### config.mk
export PLATFORM = ihp-sg13g2
export DESIGN_NAME = alu_issue_stage
export DESIGN_NICKNAME = d
export VERILOG_FILES = /design/src/rtl/alu_pkg.sv /design/src/rtl/fwd_mux.sv /design/src/rtl/alu_issue_stage.sv
export SDC_FILE = /design/constraint.sdc
export NUM_CORES = 1
export LEC_CHECK = 0
export BUFFER_PORTS_ARGS = -buffer_cell sg13g2_buf_4
export CORE_MARGIN = 35
export CORE_UTILIZATION = 28
export DETAILED_ROUTE_END_ITERATION = 8
export SKIP_LAST_GASP = 1
export SYNTH_ARGS = -nofsm -noshare
export SYNTH_HDL_FRONTEND = slang
export SYNTH_SLANG_ARGS = --single-unit
### constraint.sdc
create_clock -name clk -period 2.9 [get_ports clk]
set_input_delay 0.58 -clock clk [delete_from_list [all_inputs] [get_ports clk]]
set_output_delay 0.58 -clock clk [all_outputs]
set_load 0.02 [all_outputs]
### src/rtl/alu_pkg.sv
// Shared ALU op codes and operand-select encodings for the issue and execute stages.
package alu_pkg;

    localparam logic [3:0] ALU_ADD      = 4'b0000;
    localparam logic [3:0] ALU_SUB      = 4'b1000;
    localparam logic [3:0] ALU_SLL      = 4'b0001;
    localparam logic [3:0] ALU_SLT      = 4'b0010;
    localparam logic [3:0] ALU_SLTU     = 4'b0011;
    localparam logic [3:0] ALU_XOR      = 4'b0100;
    localparam logic [3:0] ALU_SRL      = 4'b0101;
    localparam logic [3:0] ALU_OR       = 4'b0110;
    localparam logic [3:0] ALU_AND      = 4'b0111;
    localparam logic [3:0] ALU_LUI_COPY = 4'b1001;
    localparam logic [3:0] ALU_SRA      = 4'b1101;

    localparam logic SRCA_RS1 = 1'b0;
    localparam logic SRCA_PC  = 1'b1;
    localparam logic SRCB_RS2 = 1'b0;
    localparam logic SRCB_IMM = 1'b1;

    localparam logic [4:0] REG_ZERO = 5'd0;

endpackage

### src/rtl/fwd_mux.sv
// Operand bypass: picks EX/MEM result, then MEM/WB result, then register-file data.
module fwd_mux
    import alu_pkg::*;
#(
    parameter int XLEN = 32
) (
    input  logic [4:0]      addr,
    input  logic [XLEN-1:0] id_data,
    input  logic            mem_en,
    input  logic [4:0]      mem_rd,
    input  logic [XLEN-1:0] mem_data,
    input  logic            wb_en,
    input  logic [4:0]      wb_rd,
    input  logic [XLEN-1:0] wb_data,
    output logic [XLEN-1:0] data
);

    logic mem_hit_s;
    logic wb_hit_s;

    // x0 is never bypassed; it always reads the register-file value (zero).
    always_comb begin
        mem_hit_s = mem_en && (mem_rd == addr) && (addr != REG_ZERO);
        wb_hit_s  = wb_en  && (wb_rd  == addr) && (addr != REG_ZERO);
    end

    // Younger producer (EX/MEM) wins over older (MEM/WB).
    always_comb begin
        if (mem_hit_s) begin
            data = mem_data;
        end else if (wb_hit_s) begin
            data = wb_data;
        end else begin
            data = id_data;
        end
    end

endmodule

### src/rtl/alu_issue_stage.sv
// Single-entry ID->EX pipeline register with operand forwarding and source selection.
module alu_issue_stage
    import alu_pkg::*;
#(
    parameter int XLEN = 32
) (
    input  logic            clk,
    input  logic            rst_n,
    input  logic            id_valid,
    output logic            id_ready,
    input  logic [XLEN-1:0] id_rs1_data,
    input  logic [XLEN-1:0] id_rs2_data,
    input  logic [XLEN-1:0] id_imm,
    input  logic [XLEN-1:0] id_pc,
    input  logic [4:0]      id_rs1_addr,
    input  logic [4:0]      id_rs2_addr,
    input  logic [4:0]      id_rd_addr,
    input  logic [3:0]      id_alu_sel,
    input  logic            id_srca_sel,
    input  logic            id_srcb_sel,
    input  logic            id_reg_write,
    input  logic            mem_fwd_en,
    input  logic [4:0]      mem_fwd_rd,
    input  logic [XLEN-1:0] mem_fwd_data,
    input  logic            wb_fwd_en,
    input  logic [4:0]      wb_fwd_rd,
    input  logic [XLEN-1:0] wb_fwd_data,
    input  logic            flush,
    input  logic            ex_ready,
    output logic            ex_valid,
    output logic [XLEN-1:0] srca,
    output logic [XLEN-1:0] srcb,
    output logic [3:0]      alu_sel,
    output logic [4:0]      ex_rd_addr,
    output logic            ex_reg_write,
    output logic [XLEN-1:0] ex_store_data
);

    logic [XLEN-1:0] rs1_fwd_s;
    logic [XLEN-1:0] rs2_fwd_s;
    logic [XLEN-1:0] srca_next_s;
    logic [XLEN-1:0] srcb_next_s;
    logic            id_ready_s;
    logic            capture_s;

    logic            ex_valid_r;
    logic            ex_reg_write_r;
    logic [XLEN-1:0] srca_r;
    logic [XLEN-1:0] srcb_r;
    logic [XLEN-1:0] store_data_r;
    logic [3:0]      alu_sel_r;
    logic [4:0]      rd_addr_r;

    fwd_mux #(.XLEN(XLEN)) u_fwd_rs1 (
        .addr     (id_rs1_addr),
        .id_data  (id_rs1_data),
        .mem_en   (mem_fwd_en),
        .mem_rd   (mem_fwd_rd),
        .mem_data (mem_fwd_data),
        .wb_en    (wb_fwd_en),
        .wb_rd    (wb_fwd_rd),
        .wb_data  (wb_fwd_data),
        .data     (rs1_fwd_s)
    );

    fwd_mux #(.XLEN(XLEN)) u_fwd_rs2 (
        .addr     (id_rs2_addr),
        .id_data  (id_rs2_data),
        .mem_en   (mem_fwd_en),
        .mem_rd   (mem_fwd_rd),
        .mem_data (mem_fwd_data),
        .wb_en    (wb_fwd_en),
        .wb_rd    (wb_fwd_rd),
        .wb_data  (wb_fwd_data),
        .data     (rs2_fwd_s)
    );

    // Handshake: the slot is free when empty or being drained this cycle.
    always_comb begin
        id_ready_s = !ex_valid_r || ex_ready;
        capture_s  = id_valid && id_ready_s && !flush;
    end

    // Operand source selection applied to the already-forwarded values.
    always_comb begin
        if (id_srca_sel == SRCA_PC) begin
            srca_next_s = id_pc;
        end else begin
            srca_next_s = rs1_fwd_s;
        end
        if (id_srcb_sel == SRCB_IMM) begin
            srcb_next_s = id_imm;
        end else begin
            srcb_next_s = rs2_fwd_s;
        end
    end

    // Control flops: flush beats capture, capture beats drain, otherwise hold.
    always_ff @(posedge clk or negedge rst_n) begin
        if (!rst_n) begin
            ex_valid_r     <= 1'b0;
            ex_reg_write_r <= 1'b0;
        end else if (flush) begin
            ex_valid_r     <= 1'b0;
            ex_reg_write_r <= 1'b0;
        end else if (capture_s) begin
            ex_valid_r     <= 1'b1;
            ex_reg_write_r <= id_reg_write;
        end else if (ex_ready) begin
            ex_valid_r     <= 1'b0;
            ex_reg_write_r <= ex_reg_write_r;
        end else begin
            ex_valid_r     <= ex_valid_r;
            ex_reg_write_r <= ex_reg_write_r;
        end
    end

    // Payload flops load only on capture, so operands are frozen while stalled.
    always_ff @(posedge clk or negedge rst_n) begin
        if (!rst_n) begin
            srca_r       <= {XLEN{1'b0}};
            srcb_r       <= {XLEN{1'b0}};
            store_data_r <= {XLEN{1'b0}};
            alu_sel_r    <= ALU_ADD;
            rd_addr_r    <= 5'd0;
        end else if (capture_s) begin
            srca_r       <= srca_next_s;
            srcb_r       <= srcb_next_s;
            store_data_r <= rs2_fwd_s;
            alu_sel_r    <= id_alu_sel;
            rd_addr_r    <= id_rd_addr;
        end else begin
            srca_r       <= srca_r;
            srcb_r       <= srcb_r;
            store_data_r <= store_data_r;
            alu_sel_r    <= alu_sel_r;
            rd_addr_r    <= rd_addr_r;
        end
    end

    assign id_ready      = id_ready_s;
    assign ex_valid      = ex_valid_r;
    assign ex_reg_write  = ex_reg_write_r;
    assign srca          = srca_r;
    assign srcb          = srcb_r;
    assign ex_store_data = store_data_r;
    assign alu_sel       = alu_sel_r;
    assign ex_rd_addr    = rd_addr_r;

endmodule

==> flow_metrics.tcl, run 1 <==
set metrics [dict create \
    first_pass_iters 5 \
    post_drt_wl_per_cell_um 46.56 \
    yosysMostFrequentCell "dfrbpq_1" \
    cts_htree_levels 4 \
    clk_pin_slew_ps 30 \
    ctsHoldBuffers 0 \
    cp.required_ps 3090 \
    die_area_mm2 0.07776 \
    die_w_um 278.9 \
    final-hold-violation-count 0 \
    die_h_um 278.9 \
    finalPower_mw 4.757 \
    ctsResizeCount 0 \
    hpwl_mm 46.21 \
    final_util 0.4226 \
    drv_fanout 1 \
    power_density_mw_per_mm2 264.1 \
    synth-main-ff-cell "dfrbpq_1" \
    yosys.area.top_type "dfrbpq_1" \
    setup_violations 0 \
    antenna_found_initial 0 \
    synthMuxAreaShare 0.06092 \
    status "finished, violations left" \
    clock_latency_ps 310 \
    core_mm2 0.04262 \
    netlist_area_mm2 0.01221 \
    drc 0 \
    synthDistinctLibCells 29 \
    endpoint_kind "flop" \
    top_level_ports 339 \
    cts-root-buf "buf_8" \
    gr-usage-all-layers 0.08739 \
    hold_ws_ps 321.5 \
    synth-seq-cells 107 \
    clockBufferDepth 2 \
    synth_comb_area_leader "compound AO/OA/AOI/OAI gates" \
    grt_max_degree 17 \
    grt-ovfl-total 0 \
    final_nets 1372 \
    cts_setup_buffers 0 \
    cts_buffers 17 \
    maxClockFrequency_mhz 542.1 \
    port_buffers 338 \
    worstPathMaxFanout 8 \
    yosys.area_share.simple 0.1496 \
    grt_pass1_wl_mm 72.08 \
    period_minus_slack_ps 1845 \
    arrival_ps 2040 \
    yosysTopAreaCellShare 0.4293 \
    tightest_slew_ps 456.2 \
    ant_nets 0 \
    ys_warn_count 1 \
    ir_worst_vdd_v 0.004450 \
    final_area_mm2 0.01801 \
    min_period_over_period 0.6361 \
    synthTopCellsByCount "dfrbpq_1 (107), a22oi_1 (96), a21oi_1 (67)" \
    drt-initial-drc-count 554 \
    vias 7820 \
    final_layout_size_suffix_gt1_frac 0.3234 \
    final_max_slew_viol_count 0 \
    relSlewSlack 0.8181 \
    synthTopCellsByArea "dfrbpq_1 (43%), a22oi_1 (8.5%), mux2_1 (6.1%)" \
    syn-instance-count 740 \
    gp_congestion 0.6263 \
    finClkSkew_ps 11.92 \
    clkSinkCount 107 \
    cts_tree "built" \
    maxCapViolCount 0 \
    taps 0 \
    p_leak_nw 1677 \
    start_kind "input pin" \
    postRouteWirelength_mm 53.26 \
    vias_per_cell 6.836 \
    min_path_type "reg -> reg" \
    avgSynthCellArea_um2 16.51 \
    syn-num-nets 971 \
    synth.yosys.seq_area_share 0.4293 \
    synth_compound_area_frac 0.2577 \
    rows 54 \
    synth_xor_area_frac 0.01902 \
    start_util 0.2866 \
    tns_ps 0 \
    diodes 0 \
    grt_pass1_vias 7875 \
    violations "max-fanout violations" \
    rsz0062_at_grt "no" \
    placed_cell_area_mm2 0.01724 \
    setup.worst_path.class "in -> reg" \
    area_delta_synth_final_pct 47.46 \
]
## layout make-up
cell class / instances / area [µm²]
Clock buffer: 17 / 749.3
Sequential cell: 107 / 5242
Inverter: 36 / 196.0
Multi-Input combinational cell: 514 / 5953
Timing Repair Buffer: 465 / 5844
Clock inverter: 5 / 27.22
Fill cell: 2630 / 24610
## logic make-up after synthesis
group	after synthesis
simple gates	162
compound gates	295
flops	107
mux	41
xor+xnor	16
buf+inv	119
## metal layers
metal | routed length [µm] | track usage | up-vias
Metal1 | - | - | 3687
Metal2 | 25900 | 0.2062 | 3830
Metal3 | 25440 | 0.1481 | 299
Metal4 | 1905 | 0.0007715 | 4
Metal5 | 18 | 0 | -
## worst max-delay path, cell delays in order
cell	delay, ps
buf_4	70
or2_1	110
a221oi_1	350
buf_1	320
buf_1	250
nand3_1	130
a22oi_1	120
a21o_1	90
## where the power goes
group | internal, mW | switching [mW]
combinational | 0.547 | 0.554
clock | 0.832 | 0.457
sequential | 2.27 | 0.0970
total | 3.65 | 1.11
## metrics by stage
step	setup slack, ps	instances
2_1_floorplan	1320	740
3_3_place_gp	768.6	1122
3_5_place_dp	738.6	1122
4_1_cts	1077	1144
5_1_grt	911.1	1144
6_report	1055	1144
## registers in the layout, indices dropped and copies added (netlist names)
signal	flops
ex_reg_write	1
ex_rd_addr	5
alu_sel	4
srca	32
ex_valid	1
ex_store_data	32
srcb	32
## cells in the final DEF, fill, tap and decap left out, drive strengths merged, types with 2 or more instances in the layout
cell type,n
and4,32
nor2,2
xor2,10
dfrbpq,107
nor3,5
and3,33
a21oi,67
nand2b,2
and2,38
nand3,36
or4,2
a21o,33
a221oi,33
xnor2,6
a22oi,96
inv,41
or2,3
mux2,41
o21ai,66
nor4,4
nand2,3
buf,482
## path summary, 6_finish.rpt
| path | depth (start not counted) | slack (ps) | end | start |
|---|---|---|---|---|
| min in group asynchronous | 1 | 490 | srca[25] | rst_n |
| setup / recovery | 8 | 1060 | srcb[30] | id_rs2_addr[4] |
| hold reg to reg | 1 | 320 | alu_sel[3] | alu_sel[3] |
| max in group asynchronous | 4 | 1640 | ex_store_data[5] | rst_n |
| setup reg to reg | 9 | 1210 | srcb[8] | ex_valid |
| hold / removal | 1 | 320 | alu_sel[3] | alu_sel[3] |
Note: power is estimated with default switching activity, not from simulation.
==> inputs of run 2 (changes only) <==
clock period = 1.55 ns   (was 2.9 ns; I/O delays follow)
==> run 2 against run 1 <==
Against the previous run:
- the run still ends with max-fanout violations unresolved
- final area up 4.8%
- die area unchanged
- non-clock buffer count up 39
- sequential share of layout area down 1.3 points
- critical path depth up 1
- first-iteration DRC count down 1.3%
- routed wire length up 1.3%
- via count down 0.58%
- register-to-register slack worse by 950 ps
- sequential power up 86%
- clock power up 88%
- clock skew up 2.9 ps
- critical endpoint is now srcb[28]
- largest cell class is now non-clock buffers
==> flow_metrics.tcl, run 2 (synthesis results as in run 1) <==
set metrics [dict create \
    setup.worst_path.class "reg -> reg" \
    grt_pass1_wl_mm 72.94 \
    cp_slowest_stage_delay_ps 180 \
    min_period_over_period 0.8342 \
    clockBufferDepth 2 \
    drt-initial-drc-count 547 \
    clk_pin_slew_ps 30 \
    taps 0 \
    top_level_ports 339 \
    status "finished, violations left" \
    postRouteWirelength_mm 53.93 \
    crit_slowest_cell "dfrbpq_1" \
    port_buffers 338 \
    die_h_um 278.9 \
    diodes 0 \
    hpwl_mm 46.84 \
    relSlewSlack 0.8904 \
    die_w_um 278.9 \
    cts_setup_buffers 0 \
    finClkSkew_ps 14.87 \
    ff2ff_setup_slack_ps 260 \
    area_delta_synth_final_pct 54.59 \
    final_max_slew_viol_count 0 \
    dpl.cell_count 1161 \
    r2r_start "ex_valid" \
    crit_path_end "srcb[28]" \
    start_util 0.2866 \
    worstPathCellList "nor2b_2 > inv_1 > nand3b_1 > buf_8 > buf_8 > buf_1 > a21oi_1 > a22oi_1 > a21o_1" \
    drv_fanout 1 \
    drc 0 \
    worst_slack_ps 257.0 \
    cts_tree "built" \
    r2r-end "srcb[28]" \
    maxClockFrequency_mhz 773.4 \
    antenna_found_initial 0 \
    cts-root-buf "buf_8" \
    hold_start "flush" \
    min_path_type "in -> reg" \
    core_mm2 0.04262 \
    rows 54 \
    ctsResizeCount 0 \
    cts_buffers 17 \
    mostFrequentLayoutCells "buf_4 (361), dfrbpq_1 (107), a22oi_1 (96), buf_1 (94), a21oi_1 (67)" \
    num-fill-cells 2566 \
    start_kind "flop" \
    post_drt_wl_per_cell_um 45.58 \
    first_pass_iters 5 \
    grt_pass1_vias 8178 \
    gr-usage-all-layers 0.08858 \
    ctsHoldBuffers 0 \
    endpoint_kind "flop" \
    clock_latency_ps 310 \
    ant_nets 0 \
    power_density_mw_per_mm2 477.0 \
    grt_max_degree 17 \
    vias 7775 \
    setup_violations 0 \
    final_nets 1411 \
    final_layout_size_suffix_gt1_frac 0.3660 \
    cp_common_cell "buf_8" \
    maxCapViolCount 0 \
    arrival_ps 1480 \
    worstPathMaxFanout 8 \
    violations "max-fanout violations" \
    final_common_cell "buf_4" \
    ir_worst_vdd_v 0.007786 \
    crit_start "ex_valid" \
    gp_congestion 0.6203 \
    rsz0062_at_grt "no" \
    p_leak_nw 1646 \
    final-hold-violation-count 0 \
    pre_cts_slack_ps -4.981 \
    grt-ovfl-total 0 \
    die_area_mm2 0.07776 \
    period_minus_slack_ps 1293 \
    fin_cells 1183 \
    vias_per_cell 6.572 \
    clkSinkCount 107 \
    cts_htree_levels 4 \
    reg2regPathDepth 9 \
    tightest_slew_ps 274.8 \
    finalPower_mw 9.006 \
    cp.required_ps 1740 \
]
run 2: cell count changes in the layout (fill, tap and decap cells not counted):
cell / delta
buf_1: -24
buf_2: +19
buf_4: +23
buf_8: +19
buf_16: +2
run 2: per-stage QoR:
stage / util / area (µm²) / TNS (ps) / hold WS (ps)
final: 0.4430 / 18880 / 0 / 155.0
after global routing: 0.4430 / 18880 / 0 / 149.9
after CTS: 0.4430 / 18880 / 0 / 130.8
after detailed placement: 0.4248 / 18110 / -18.02 / 304.0
after global placement: 0.4248 / 18110 / -130.8 / 304.4
after floorplan: - / 12210 / 0 / 340.6
run 2: power by group:
part	internal [mW]	switching, mW
clock network	1.56	0.875
logic	1.10	1.05
registers	4.25	0.175
total	6.91	2.10
run 2: worst max-delay path, delay by kind of cell, from the launching register on:
| family | cells | cell delay [ps] |
|---|---|---|
| simple gates | 2 | 240 |
| compound gates | 3 | 320 |
| buf+inv | 4 | 430 |
| flops | 1 | 180 |
run 2: final cells by class:
class / instances / area [µm²] / share of cell area
Inverter: 36 / 196.0 / 0.01038
Sequential cell: 107 / 5242 / 0.2776
Timing Repair Buffer: 504 / 6715 / 0.3556
Clock buffer: 17 / 749.3 / 0.03968
Multi-Input combinational cell: 514 / 5953 / 0.3153
Clock inverter: 5 / 27.22 / 0.001441
run 2: how the worst min path moves through the flow:
stage,to,slack (ps),cells past startpoint
final,ex_valid,160,2
after global routing,ex_reg_write,150,2
after CTS,ex_valid,130,2
after detailed placement,ex_reg_write,300,2
after global placement,ex_reg_write,300,2
after floorplan,ex_reg_write,340,2
run 2: routing by layer:
layer	wire (µm)	track usage	vias up
Metal5	52	0	-
Metal4	1867	0.003251	8
Metal3	25310	0.1498	241
Metal2	26690	0.2069	3757
Metal1	-	-	3769
